File: src/rtl/control_unit.sv
// Multi-cycle decode/sequencing controller feeding the 8-bit ALU and register file.
// Accepts one instruction per handshake, holds decoded controls, then pulses WRITEENABLE.
module control_unit #(
    parameter int unsigned ADD_CYCLES   = 2,
    parameter int unsigned LOGIC_CYCLES = 1
) (
    input  logic        CLK,
    input  logic        RESET,
    input  logic [31:0] INSTRUCTION,
    input  logic        INSTR_VALID,
    output logic        INSTR_READY,
    output logic [2:0]  READREG1,
    output logic [2:0]  READREG2,
    output logic [2:0]  WRITEREG,
    output logic [7:0]  IMMEDIATE,
    output logic [2:0]  ALUOP,
    output logic        IMM_SEL,
    output logic        NEG_SEL,
    output logic        WRITEENABLE,
    output logic        BUSY,
    output logic        ILLEGAL
);
    localparam logic [1:0] S_IDLE   = 2'd0;
    localparam logic [1:0] S_DECODE = 2'd1;
    localparam logic [1:0] S_EXEC   = 2'd2;
    localparam logic [1:0] S_WB     = 2'd3;

    localparam logic [2:0] OP_FWD = 3'b000;
    localparam logic [2:0] OP_ADD = 3'b001;
    localparam logic [2:0] OP_AND = 3'b010;
    localparam logic [2:0] OP_OR  = 3'b011;

    localparam logic [3:0] ADD_K   = 4'(ADD_CYCLES);
    localparam logic [3:0] LOGIC_K = 4'(LOGIC_CYCLES);

    logic [1:0] state_q, state_d;
    logic [3:0] cnt_q, cnt_d;
    logic [2:0] rr1_q, rr1_d, rr2_q, rr2_d, wr_q, wr_d, aluop_q, aluop_d;
    logic [7:0] imm_q, imm_d;
    logic       imm_sel_q, imm_sel_d, neg_sel_q, neg_sel_d;
    logic       we_q, we_d, ill_q, ill_d;
    logic [7:0] opcode;

    assign opcode = INSTRUCTION[31:24];

    always_comb begin
        state_d   = state_q;
        cnt_d     = cnt_q;
        rr1_d     = rr1_q;
        rr2_d     = rr2_q;
        wr_d      = wr_q;
        imm_d     = imm_q;
        aluop_d   = aluop_q;
        imm_sel_d = imm_sel_q;
        neg_sel_d = neg_sel_q;
        we_d      = 1'b0;
        ill_d     = 1'b0;
        case (state_q)
            S_IDLE: begin
                if (INSTR_VALID) begin
                    // Decode straight into the output registers so they are valid in DECODE.
                    state_d   = S_DECODE;
                    rr1_d     = INSTRUCTION[10:8];
                    rr2_d     = INSTRUCTION[2:0];
                    wr_d      = INSTRUCTION[18:16];
                    imm_d     = INSTRUCTION[7:0];
                    aluop_d   = OP_FWD;
                    imm_sel_d = 1'b0;
                    neg_sel_d = 1'b0;
                    case (opcode)
                        8'h00: begin imm_sel_d = 1'b1; rr2_d = 3'd0; end
                        8'h01: ;
                        8'h02: aluop_d = OP_ADD;
                        8'h03: begin aluop_d = OP_ADD; neg_sel_d = 1'b1; end
                        8'h04: aluop_d = OP_AND;
                        8'h05: aluop_d = OP_OR;
                        default: ill_d = 1'b1;
                    endcase
                end
            end
            S_DECODE: begin
                if (ill_q) begin
                    state_d = S_IDLE;
                end else begin
                    state_d = S_EXEC;
                    cnt_d   = (aluop_q == OP_ADD) ? ADD_K : LOGIC_K;
                end
            end
            S_EXEC: begin
                cnt_d = cnt_q - 4'd1;
                if (cnt_q <= 4'd1) begin
                    state_d = S_WB;
                    cnt_d   = 4'd0;
                    we_d    = 1'b1;
                end
            end
            default: state_d = S_IDLE;
        endcase
    end

    always_ff @(posedge CLK or negedge RESET) begin
        if (!RESET) begin
            state_q   <= S_IDLE;
            cnt_q     <= 4'd0;
            rr1_q     <= 3'd0;
            rr2_q     <= 3'd0;
            wr_q      <= 3'd0;
            imm_q     <= 8'd0;
            aluop_q   <= OP_FWD;
            imm_sel_q <= 1'b0;
            neg_sel_q <= 1'b0;
            we_q      <= 1'b0;
            ill_q     <= 1'b0;
        end else begin
            state_q   <= state_d;
            cnt_q     <= cnt_d;
            rr1_q     <= rr1_d;
            rr2_q     <= rr2_d;
            wr_q      <= wr_d;
            imm_q     <= imm_d;
            aluop_q   <= aluop_d;
            imm_sel_q <= imm_sel_d;
            neg_sel_q <= neg_sel_d;
            we_q      <= we_d;
            ill_q     <= ill_d;
        end
    end

    assign INSTR_READY = (state_q == S_IDLE);
    assign BUSY        = (state_q != S_IDLE);
    assign READREG1    = rr1_q;
    assign READREG2    = rr2_q;
    assign WRITEREG    = wr_q;
    assign IMMEDIATE   = imm_q;
    assign ALUOP       = aluop_q;
    assign IMM_SEL     = imm_sel_q;
    assign NEG_SEL     = neg_sel_q;
    assign WRITEENABLE = we_q;
    assign ILLEGAL     = ill_q;
endmodule

File: config.mk
export PLATFORM = ihp-sg13g2
export DESIGN_NAME = control_unit
export DESIGN_NICKNAME = d
export VERILOG_FILES = /design/src/rtl/control_unit.sv
export SDC_FILE = /design/constraint.sdc
export NUM_CORES = 1
export LEC_CHECK = 0
export BUFFER_PORTS_ARGS = -buffer_cell sg13g2_buf_2
export CAP_MARGIN = 20
export CORE_MARGIN = 30
export CORE_UTILIZATION = 40
export CTS_CLUSTER_DIAMETER = 80
export DETAILED_ROUTE_END_ITERATION = 16
export GPL_TIMING_DRIVEN = 1
export PLACE_DENSITY = 0.69
export SYNTH_ARGS = -nofsm -noshare
export SYNTH_HDL_FRONTEND = slang
export SYNTH_SLANG_ARGS = --single-unit
File: constraint.sdc
create_clock -name CLK -period 2.1 [get_ports CLK]
set_clock_uncertainty 0.05 [all_clocks]
set_input_delay 0.315 -clock CLK [delete_from_list [all_inputs] [get_ports CLK]]
set_output_delay 0.315 -clock CLK [all_outputs]
set_load 0.01 [all_outputs]
==> results of run 1 <==
-- sequential cells by signal, indices dropped and copies added, names as in the netlist --
signal / flops
NEG_SEL: 1
IMMEDIATE: 8
IMM_SEL: 1
state_q: 2
READREG2: 3
WRITEENABLE: 1
cnt_q: 4
WRITEREG: 3
ALUOP: 2
READREG1: 3
ILLEGAL: 1
-- cell type report --
class                   count  area (um2)  area share, %
clock buffers               9         131           4.52
clock inverters             3        16.3          0.565
inverters                   6        32.7           1.13
multi-input cells          70         789           27.3
flip-flops and latches     29        1420           49.1
tie cells                   1        7.26          0.251
repair buffers             56         495           17.1
-- critical path: stages, from the launching register on --
cell	delay, ns
sg13g2_dfrbpq_1	0.22
sg13g2_nor2_2	0.13
sg13g2_and2_1	0.21
sg13g2_buf_1	0.16
sg13g2_buf_1	0.19
sg13g2_mux2_2	0.22
-- report_power, final --
| part | total (uW) | switching, uW | internal (uW) |
|---|---|---|---|
| combinational | 491 | 231 | 260 |
| clock | 286 | 126 | 160 |
| sequential | 1110 | 75.7 | 1030 |
-- layer usage --
layer,vias up,GRT usage (%),part of all wire (%)
Metal1,521,-,-
Metal2,382,10.2,58
Metal3,2,5.78,42
Metal4,0,0,0.34
Metal5,-,0,0
-- cell usage after synthesis (all sizes together) (2+ instances only) --
library cell / instances / area share, %
a21oi: 3 / 1.2
buf: 4 / 4.2
dfrbpq: 29 / 60
inv: 6 / 1.4
mux2: 12 / 9.9
nand2: 14 / 4.6
nand2b: 4 / 2.0
nand3: 5 / 1.9
nor2: 6 / 2.0
nor2b: 5 / 1.9
nor3: 3 / 1.2
nor4: 3 / 2.3
o21ai: 9 / 3.5
or3: 2 / 1.1
-- placed cells by master, fill, tap and decap left out --
| master | instances |
|---|---|
| sg13g2_nor4_1 | 1 |
| sg13g2_inv_1 | 9 |
| sg13g2_tielo | 1 |
| sg13g2_nor2b_1 | 5 |
| sg13g2_or3_1 | 2 |
| sg13g2_nand2b_2 | 2 |
| sg13g2_buf_4 | 9 |
| sg13g2_nand3_1 | 5 |
| sg13g2_nand2_2 | 2 |
| sg13g2_o21ai_1 | 9 |
| sg13g2_buf_1 | 7 |
| sg13g2_nor2_1 | 5 |
| sg13g2_dfrbpq_1 | 29 |
| sg13g2_nand4_1 | 1 |
| sg13g2_mux2_2 | 8 |
| sg13g2_a21oi_1 | 3 |
| sg13g2_a21o_1 | 1 |
| sg13g2_nand2_1 | 12 |
| sg13g2_buf_2 | 49 |
| sg13g2_a221oi_1 | 1 |
| sg13g2_nor2_2 | 1 |
| sg13g2_nand2b_1 | 2 |
| sg13g2_mux2_1 | 4 |
| sg13g2_nor4_2 | 2 |
| sg13g2_nor3_1 | 3 |
| sg13g2_and2_1 | 1 |
-- kinds of logic (layout without fill, tap and decap cells) --
family | after synthesis | in the layout
and+or+nand+nor | 44 | 44
DFF | 29 | 29
AOI/OAI and AO/OA | 14 | 14
muxes | 12 | 12
buffers and inverters | 10 | 74
other | 1 | 1
-- worst max path at each step --
stage                    startpoint            to  slack [ns]  cells past startpoint
floorplan           INSTRUCTION[29]       IMM_SEL        1.10                      4
global placement        INSTR_VALID  IMMEDIATE[4]        0.81                      5
detailed placement      INSTR_VALID  IMMEDIATE[4]        0.78                      5
CTS                      state_q[0]  IMMEDIATE[7]        0.79                      5
global route             state_q[0]  IMMEDIATE[4]        0.70                      5
finish                   state_q[0]  IMMEDIATE[4]        0.81                      5
-- metrics by stage --
step / utilization [%] / power [uW] / setup WS, ns
global route: 50.1 / 1990 / 0.701
detailed placement: 47.6 / 1630 / 0.777
finish: 50.1 / 1890 / 0.808
CTS: 50.1 / 1920 / 0.785
floorplan: - / 1420 / 1.10
global placement: 47.6 / 1610 / 0.809
==> summary by stage, run 1 <==
Timing
Setup violations remaining at the end of the flow were counted as 0. The final max-slew violation count came to 0. After routing, the total negative slack on setup checks comes to 0 ns.

On the final layout, the worst hold slack is 0.219 ns. For the pin with the worst max-slew slack, the measured transition is 0.240 ns. Of the available clock period, the critical path in the final layout requires between 60 and 70%. In this run the tightest slew margin relative to its limit is about nine tenths. Static timing analysis puts the maximum clock frequency at 774 MHz. The number of max-fanout violations in the final report is 0. Setup repair after global routing left no endpoint under its margin. The minimum clock period is roughly 1.3 ns. The number of failing hold endpoints at the final stage was 0.

Detailed routing
In the detailed route, the total length drawn on Metal4 is approximately 17 um. The via count is 905. The count of nets left with antenna violations once routing finished came out at 0. The wire length on Metal3 is around 2100 um. Dividing the detail-routed wire length by the instance count gives 28.7 um. After detailed routing, the total wire length is between 4000 and 5000 um. The post-route DRC violation count is 0. The number of iterations in the first detailed-routing pass is 3.

For this block, the initial DRC count from the detailed router was 72. The detailed-routing wirelength on Metal2 is 2880 um. The via count normalized by instance count is ~5.2.

Yosys
Summing the areas of all xor and xnor instances in the mapped netlist gives 0% of the synthesized area. After synthesis the cells add up to 0.00235 mm2. Synthesis produced a netlist with a net count of ~150. The post-synthesis average cell area is 21.4 um2. The share of the synthesized area in compound gates (AO/OA/AOI/OAI) is about 5.8%. The basic-gate share of the synthesized area counting and, or, nand and nor cells is between 15 and 20%. Among all flip-flop cells after synthesis, the most frequent one is sg13g2_dfrbpq_1. The fraction of synthesized area in multiplexers is 9.88%. The synthesized netlist contains 26 unique library cells.

After synthesis the netlist holds a flip-flop and latch count of 29. The synthesis warning total is 1. The number of cells produced by synthesis is 110. The combinational family with the most area after synthesis is simple AND/OR/NAND/NOR gates. Sequential cells were found to cover around three fifths of the synthesized design area.

Cells and area
At the end of the flow, the number of nets in the layout was 208. The layout has roughly 340 filler cells. With fillers left out, the area of the finished cells amounts to around 0.0029 mm2. In the final layout, the share of cells above drive strength 1 is between 40% and 50%.

The number of antenna cells inserted is 0. The signed area change from the synthesized netlist to the final layout is 23.1%. The count of placed standard cells in the final layout, fillers left out is between 150 and 200.

Critical path
The setup slack of the most critical reg-to-reg path is between 0.8 and 0.9 ns. The critical setup path kind is reg2reg. Of all nets on the critical path, the largest fanout is 7. STA classifies the critical path startpoint as a flop. The worst register-to-register path begins at state_q[0].

The data required time at the worst endpoint is about 2.2 ns. For the worst flop-to-flop path, the logic depth is 5. The worst register-to-register path ends at IMMEDIATE[4]. The arrival time of the worst setup path is around 1.3 ns. The worst setup path is captured at a flop.

Clock network
CTS placed an instance of sg13g2_buf_4 at the clock tree root. TritonCTS built the clock tree. Post-CTS repair changed the size of 0 cells. After clock tree synthesis, the clock-pin slew on the worst setup and hold paths is around 0.040 ns. The number of hold buffers added after cts is 0. The number of post-CTS setup repair buffers is 0. The CTS H-tree depth is 3. For this design, the sink count on the clock tree is 29. Buffers inserted during clock tree synthesis total 9.

The maximum clock insertion buffer count is 2. The later pin in the worst-skew pair is clocked with a latency of around 0.21 ns.

Global routing
The global-route usage over all layers is slightly below 4%. The number of global-route vias before repair was about 1000. The first global-routing pass estimated 7210 um of wire. The maximum number of pins on one net before global-route repair is 9.

The leftover overflow at the end of global routing is 0. The initial antenna violation count came to 0.

Pwr
The worst-case IR drop observed on VDD is 0.00399 V. The power per cell area is roughly 650 mW/mm2. The analysis attributes to cell leakage a power of about 0.19 uW.

Min path
For hold timing, the worst endpoint is IMMEDIATE[1]. The worst hold path cell count is 3. The class of the tightest hold or removal check is in2reg. The startpoint identified for the worst hold timing path is INSTRUCTION[1].

Die
The die covers about 0.019 mm2. The chip height is between 100 and 150 um. The initialized floorplan defines 20 standard-cell rows. The total area inside the core boundary comes to 0.00577 mm2. The count of pins on the block boundary is between 60 and 70. The inserted tap cell count is 0.

In this run the horizontal extent of the chip is about 140 um. The initial core utilization is around 40%.

Placed design
The number of port buffers is between 40 and 50. The final HPWL from detailed placement is between 4000 and 5000 um. Once placement finished, the instance area stood at 0.00275 mm2. The congestion estimate from routability-driven global placement came to 0.539.

The instance count after placement with tap cells included is roughly 160.

Flow run
Max-cap violations in this run came to 0.

Status
The run finished with clean final reports.
Power figures use the tool's default switching activity.
==> inputs of run 2 (changes only) <==
==> constraint.sdc (replaced) <==
create_clock -name CLK -period 1.32 [get_ports CLK]
set_clock_uncertainty 0.05 [all_clocks]
set_input_delay 0.198 -clock CLK [delete_from_list [all_inputs] [get_ports CLK]]
set_output_delay 0.198 -clock CLK [all_outputs]
set_load 0.01 [all_outputs]
==> run 2 against run 1 <==
Clock-buffer cell count unchanged. Via count grew 2.9%. Largest power group unchanged. Sequential power up 59%.
==> summary by stage, run 2 (synthesized netlist as in run 1, its figures left out) <==
Cells and area
The count of placed standard cells in the final layout, fillers left out is 174 (unchanged). The most frequent standard cell in the layout excluding fill and tap cells is sg13g2_buf_2. The flip-flop count of the largest register after layout is 8 (unchanged). The signed area change from the synthesized netlist to the final layout is 23.2% (about the same). The final net count is 208 (unchanged). The share of the core filled with cells came to 50.2% (about the same). The fraction of layout instances using a drive strength above 1 is 42.5% (+0.57 points). Leaving out fill and tap cells, the most frequent cells in the layout are sg13g2_buf_2, sg13g2_dfrbpq_1, sg13g2_nand2_1. The number of antenna cells inserted is 0 (unchanged). The area of all placed cells without fillers is 0.00289 mm2 (about the same).

Timing
The setup slack after layout is 0.143 ns (-0.665 ns). The total negative setup slack was 0 ns (unchanged). The worst slew slack as a fraction of its limit was 90.5% (+0.11 points). The number of setup violations in the final report is 0 (unchanged). The number of failing hold endpoints at the final stage is 0 (unchanged). The final critical-path share of the clock period is 89.2% (+28 points). Setup repair after global routing left no endpoint under its margin. The minimum clock period is 1.18 ns (-0.115 ns).

The timing-limited maximum frequency came to 850 MHz (+9.8%). The transition time of the tightest slew-check pin is 0.238 ns (-0.00277 ns). The number of max-fanout violations in the final report came to 0 (unchanged). The final max-slew violation count is 0 (unchanged).

Clock network
The clock transition at the registers of the reported paths was 0.04 ns (about the same). The number of post-CTS setup repair buffers came to 0 (unchanged). The root buffer selected by CTS is sg13g2_buf_4.

The maximum clock insertion buffer count was 2 (unchanged). The CTS tree is done. The clock latency at the later pin of the worst-skew pair came to 0.21 ns (about the same). The number of hold buffers added after cts is 0 (unchanged). The total CTS buffers came to 9 (unchanged). The CTS H-tree depth is 3 (unchanged). The number of resized instances in the post-cts repair step was 0 (unchanged). The clock sink total was 29 (unchanged).

Pwr
The power per cell area is 1040 mW/mm2 (+60%). The part of the total power dissipated in the clock network came to 15.5% (+0.3 points). The switching share of power is 23.4% (+0.45 points). The combinational fraction of design power came to 26.0% (about the same). The switching component of the power is 707 uW (+63%). The internal power component came to 2310 uW (+59%). The sequential group share of total power is 58.5% (-0.3 points). The leakage component of the power is 0.196 uW (+0.86%). The worst-case vdd ir drop was 0.00710 V (+78%).

Detailed routing
The via count was 931 (+2.9%). The number of iterations in the first detailed-routing pass is 3 (unchanged). The count of routing violations after the opening detailed-route iteration is 40 (-44%). The wire length per cell after detailed routing was 29.3 um (+2.1%). The post-route DRC violation count came to 0 (unchanged). The number of antenna-violating nets in the routed design was 0 (unchanged). The via count normalized by instance count is 5.35 (+2.9%). The total wire length is 5100 um (+2.1%).

Die
The placeable core region is 0.00577 mm2 (unchanged). The inserted tap cell count is 0 (unchanged). The initial core utilization is 40.7% (unchanged). The overall die width was 137 um (unchanged).

The chip height came to 137 um (unchanged). The number of placement rows is 20 (unchanged). The count of pins on the block boundary is 61 (unchanged).

The die area came to 0.0187 mm2 (unchanged).

Placed design
The final HPWL from detailed placement is 4230 um (-0.70%). The placer congestion estimate is 0.542 (+0.50%). The number of port buffers came to 49 (unchanged). The standard cell area after detailed placement is 0.00275 mm2 (about the same). The pre-CTS setup slack is 0.133 ns (-0.644 ns). The instance count after placement with tap cells included is 162 (unchanged).

Min path
The class of the tightest hold or removal check is in2reg. The worst hold path begins at INSTRUCTION[1].

Critical path
The setup path with the least slack is of type reg2reg. The timing startpoint of the critical path is state_q[0]. The arrival time of the worst setup path was 1.22 ns (-0.12 ns). The startpoint identified for the worst register-to-register timing path is state_q[0]. The master of the slowest instance on the critical path is sg13g2_and2_1.

The type of element launching the critical path is a flop. Traced cell by cell, the critical path runs through nor2_2 -> and2_1 -> buf_1 -> mux2_2. The maximum single-stage delay on the critical path came to 0.23 ns (about the same). The data required time at the worst endpoint is 1.36 ns (-0.79 ns). The peak fanout along the critical path was 7 (unchanged).

The worst setup path is captured at a flop.

Global routing
The wire length of the first global-routing pass was 7350 um (+2.0%). The initial antenna violation count came to 0 (unchanged). The global-route usage over all layers came to 3.90% (+0.028 points). The number of global-route vias before repair is 1061 (+8.0%).

The leftover overflow at the end of global routing is 0 (unchanged). The maximum number of pins on one net before global-route repair is 9 (unchanged).

Flow run
The count of maximum capacitance violations is 0 (unchanged).

Status
The flow ran to the end, and the final reports show no timing, DRC or antenna violations.
[run 2: cell count changes in the layout (fill, tap and decap cells not counted)]
cell,before,now
sg13g2_buf_2,49,50
sg13g2_buf_1,7,6
[run 2: layout make-up]
class,instances,area (um2)
Fill cell,342,2880
Timing Repair Buffer,56,497
Tie cell,1,7.26
Inverter,6,32.7
Clock inverter,3,16.3
Multi-Input combinational cell,70,789
Sequential cell,29,1420
Clock buffer,9,131
[run 2: power groups by stage]
stage	Combinational [uW]	Clock [uW]	Sequential, uW
6_report	785	467	1770
5_1_grt	868	511	1800
4_1_cts	814	478	1770
3_5_place_dp	812	0	1780
3_3_place_gp	793	0	1770
2_1_floorplan	448	0	1810
[run 2: per-stage QoR]
stage	total power (uW)	hold WS, ns
after global placement	2560	0.223
after CTS	3060	0.0959
final	3020	0.102
after global routing	3180	0.0967
after floorplan	2260	0.219
after detailed placement	2600	0.231
[run 2: worst paths after layout]
check                                to  slack (ns)  cells after the start
min in group asynchronous   READREG2[1]        0.15                      1
max reg2reg                IMMEDIATE[7]        0.14                      4
max in group asynchronous   READREG1[2]        0.76                      2
min reg2reg                 READREG2[1]        0.24                      2
min                        IMMEDIATE[1]        0.10                      3
max                        IMMEDIATE[7]        0.14                      4
[run 2: critical path, delay by kind of cell (launching register included)]
kind | cells | cell delay [ns]
simple gates | 2 | 0.36
flops | 1 | 0.22
mux | 1 | 0.22
buf+inv | 1 | 0.21
[run 2: metal layers]
| layer | wire (um) | track usage, % | vias to the layer above |
|---|---|---|---|
| Metal5 | 0 | 0 | - |
| Metal4 | 10 | 0 | 0 |
| Metal3 | 2180 | 6.15 | 4 |
| Metal2 | 2920 | 9.88 | 404 |
| Metal1 | - | - | 523 |
==> inputs of run 3 (changes only) <==
--- a/config.mk
+++ b/config.mk
@@ -8,11 +8,12 @@
 export BUFFER_PORTS_ARGS = -buffer_cell sg13g2_buf_2
 export CAP_MARGIN = 20
 export CORE_MARGIN = 30
-export CORE_UTILIZATION = 40
+export CORE_UTILIZATION = 33
 export CTS_CLUSTER_DIAMETER = 80
+export CTS_CLUSTER_SIZE = 8
 export DETAILED_ROUTE_END_ITERATION = 16
 export GPL_TIMING_DRIVEN = 1
-export PLACE_DENSITY = 0.69
+export PLACE_DENSITY = 0.59
 export SYNTH_ARGS = -nofsm -noshare
 export SYNTH_HDL_FRONTEND = slang
 export SYNTH_SLANG_ARGS = --single-unit
==> run 3 against run 2 <==
Clock-buffer cell count is the same. Combinational power is essentially flat. Final area is the same. Sequential share of layout area is the same. Critical path type unchanged. Highest routed layer is now Metal3.
==> summary by stage, run 3 (synthesized netlist as in run 1, its figures left out) <==
Status
The run finished with clean final reports.

Placed design
The number of port buffers is 49 (unchanged). The final HPWL from detailed placement is 4130 um (-2.4%). The placer congestion estimate is 0.530 (-2.1%). The standard cell area after detailed placement was 0.00275 mm2 (unchanged). The pre-CTS setup slack is 0.156 ns (+0.0225 ns).

Pwr
The sum of internal, switching and leakage power is 3010 uW (-0.36%). The worst-case vdd ir drop is 0.00643 V (-9.4%). The leakage component of the power is 0.270 uW (+38%). The power per cell area is 1040 mW/mm2 (-0.36%).

Cells and area
The flip-flop count of the largest register after layout was 8 (unchanged). The filler cell count is 438 (+28%). The signed area change from the synthesized netlist to the final layout is 23.2% (unchanged). The area of all placed cells without fillers is 0.00289 mm2 (unchanged). The number of antenna cells inserted came to 0 (unchanged). The final net count is 207 (-0.48%). In the layout the commonest cells are sg13g2_buf_2, sg13g2_dfrbpq_1, sg13g2_nand2_1. The share of the core filled with cells is 41.4% (-8.7 points). The library cell used most frequently in the layout, excluding fill and tap cells, is sg13g2_buf_2. The fraction of layout instances using a drive strength above 1 is 43.4% (+0.82 points).

Critical path
The beginning of the worst register-to-register path is state_q[0]. The setup slack of the most critical reg-to-reg path is 0.17 ns (+0.03 ns). The path depth of the worst reg2reg path is 5 (+1). The worst setup path is captured at a flop.

The type of element launching the critical path is a flop. The critical setup path kind is reg2reg. The arrival time of the worst setup path is 1.18 ns (-0.04 ns).

The signal on the critical path passes through nor2_2 -> and2_1 -> buf_2 -> nand2_1 -> o21ai_1. The master of the slowest instance on the critical path is sg13g2_and2_1. The terminus of the critical flop-to-flop path is READREG2[2].

The peak fanout along the critical path is 8 (+1). The data required time at the worst endpoint is 1.35 ns (about the same). The maximum single-stage delay on the critical path is 0.25 ns (+0.02 ns).

Clock network
The maximum clock insertion buffer count was 2 (unchanged). The clock transition at the registers of the reported paths is 0.04 ns (about the same). The number of hold buffers added after cts was 0 (unchanged). The clock sink total came to 29 (unchanged).

The number of resized instances in the post-cts repair step is 0 (unchanged). The CTS tree is done. The number of post-CTS setup repair buffers is 0 (unchanged).

The total CTS buffers was 9 (unchanged). The root buffer selected by CTS is sg13g2_buf_4. The CTS H-tree depth is 3 (unchanged).

The clock latency at the later pin of the worst-skew pair was 0.21 ns (about the same).

Global routing
The global-route usage over all layers is 3.28% (-0.62 points). The wire length of the first global-routing pass is 7160 um (-2.7%). The maximum number of pins on one net before global-route repair is 9 (unchanged).

The leftover overflow at the end of global routing is 0 (unchanged). The initial antenna violation count was 0 (unchanged). The number of global-route vias before repair is 977 (-7.9%).

Timing
The number of setup violations in the final report is 0 (unchanged). The minimum clock period is 1.15 ns (-0.0308 ns). The final critical-path share of the clock period is 86.8% (-2.3 points). Setup repair after global routing left no endpoint under its margin. The setup slack after layout is 0.174 ns (+0.0308 ns). The final max-slew violation count is 0 (unchanged). The transition time of the tightest slew-check pin is 0.258 ns (+0.0201 ns).

The total negative setup slack came to 0 ns (unchanged). The number of max-fanout violations in the final report is 0 (unchanged). The number of failing hold endpoints at the final stage was 0 (unchanged). The worst slew slack as a fraction of its limit was 89.7% (-0.80 points). The timing-limited maximum frequency is 872 MHz (+2.7%).

Die
The die area is 0.0208 mm2 (+12%). The chip height was 144 um (+5.7%). The count of pins on the block boundary is 61 (unchanged). The inserted tap cell count is 0 (unchanged). The initial core utilization is 33.6% (-7.1 points).

The number of placement rows was 22 (+10%). The overall die width came to 144 um (+5.7%). The placeable core region is 0.00699 mm2 (+21%).

Detailed routing
The via count normalized by instance count is 5.21 (-2.7%). The via count came to 901 (-3.2%). The count of routing violations after the opening detailed-route iteration is 26 (-35%). The wire length per cell after detailed routing is 28.5 um (-2.7%). The number of antenna-violating nets in the routed design is 0 (unchanged). The number of iterations in the first detailed-routing pass is 3 (unchanged). The post-route DRC violation count is 0 (unchanged).

The total wire length is 4930 um (-3.3%).

Flow run
The count of maximum capacitance violations is 0 (unchanged).

Min path
The class of the tightest hold or removal check is in2reg. The worst hold path cell count came to 3 (unchanged). The endpoint of the worst hold path is IMMEDIATE[1].

The startpoint of the lowest-slack hold path is INSTRUCTION[1].
==> run 3: cell count changes in the layout (fill, tap and decap cells not counted) <==
cell	delta
sg13g2_buf_1	-2
sg13g2_buf_4	+1
==> run 3: cell type report <==
class / count / area [um2] / share of cell area, %
multi-input combinational: 70 / 789 / 27.3
timing repair buffer: 55 / 497 / 17.2
clock buffer: 9 / 131 / 4.51
clock inverter: 3 / 16.3 / 0.564
tie: 1 / 7.26 / 0.251
sequential: 29 / 1420 / 49.1
inverter: 6 / 32.7 / 1.13
==> run 3: critical path, delay by kind of cell (launching register included) <==
| kind | cells | cell delay [ns] |
|---|---|---|
| simple gates | 3 | 0.47 |
| flops | 1 | 0.22 |
| buf+inv | 1 | 0.19 |
| compound gates | 1 | 0.09 |
==> run 3: per-layer routing <==
layer	global-route usage (%)	vias up	routed length, um
Metal5	0	-	0
Metal4	0	0	0
Metal3	5.82	0	2350
Metal2	7.47	383	2590
Metal1	-	518	-
==> run 3: worst max-delay path by stage <==
stage                          start      endpoint  slack [ns]  cells past startpoint
final                     state_q[0]   READREG2[2]        0.17                      5
after global routing      state_q[0]   READREG2[2]        0.05                      5
after CTS                 state_q[0]   READREG2[0]        0.14                      5
after detailed placement  state_q[0]   READREG2[0]        0.16                      5
after global placement    state_q[0]   READREG2[0]        0.17                      5
after floorplan           state_q[0]  IMMEDIATE[3]        0.38                      5
==> run 3: power breakdown <==
group	switching, uW	internal [uW]	total, uW
registers	122	1640	1760
clock network	203	255	458
logic	367	419	786
total	692	2320	3010
==> run 3: metrics by stage <==
stage / instances / hold slack [ns]
4_1_cts: 173 / 0.0861
5_1_grt: 173 / 0.0956
3_3_place_gp: 161 / 0.224
6_report: 173 / 0.0995
2_1_floorplan: 110 / 0.219
3_5_place_dp: 161 / 0.227
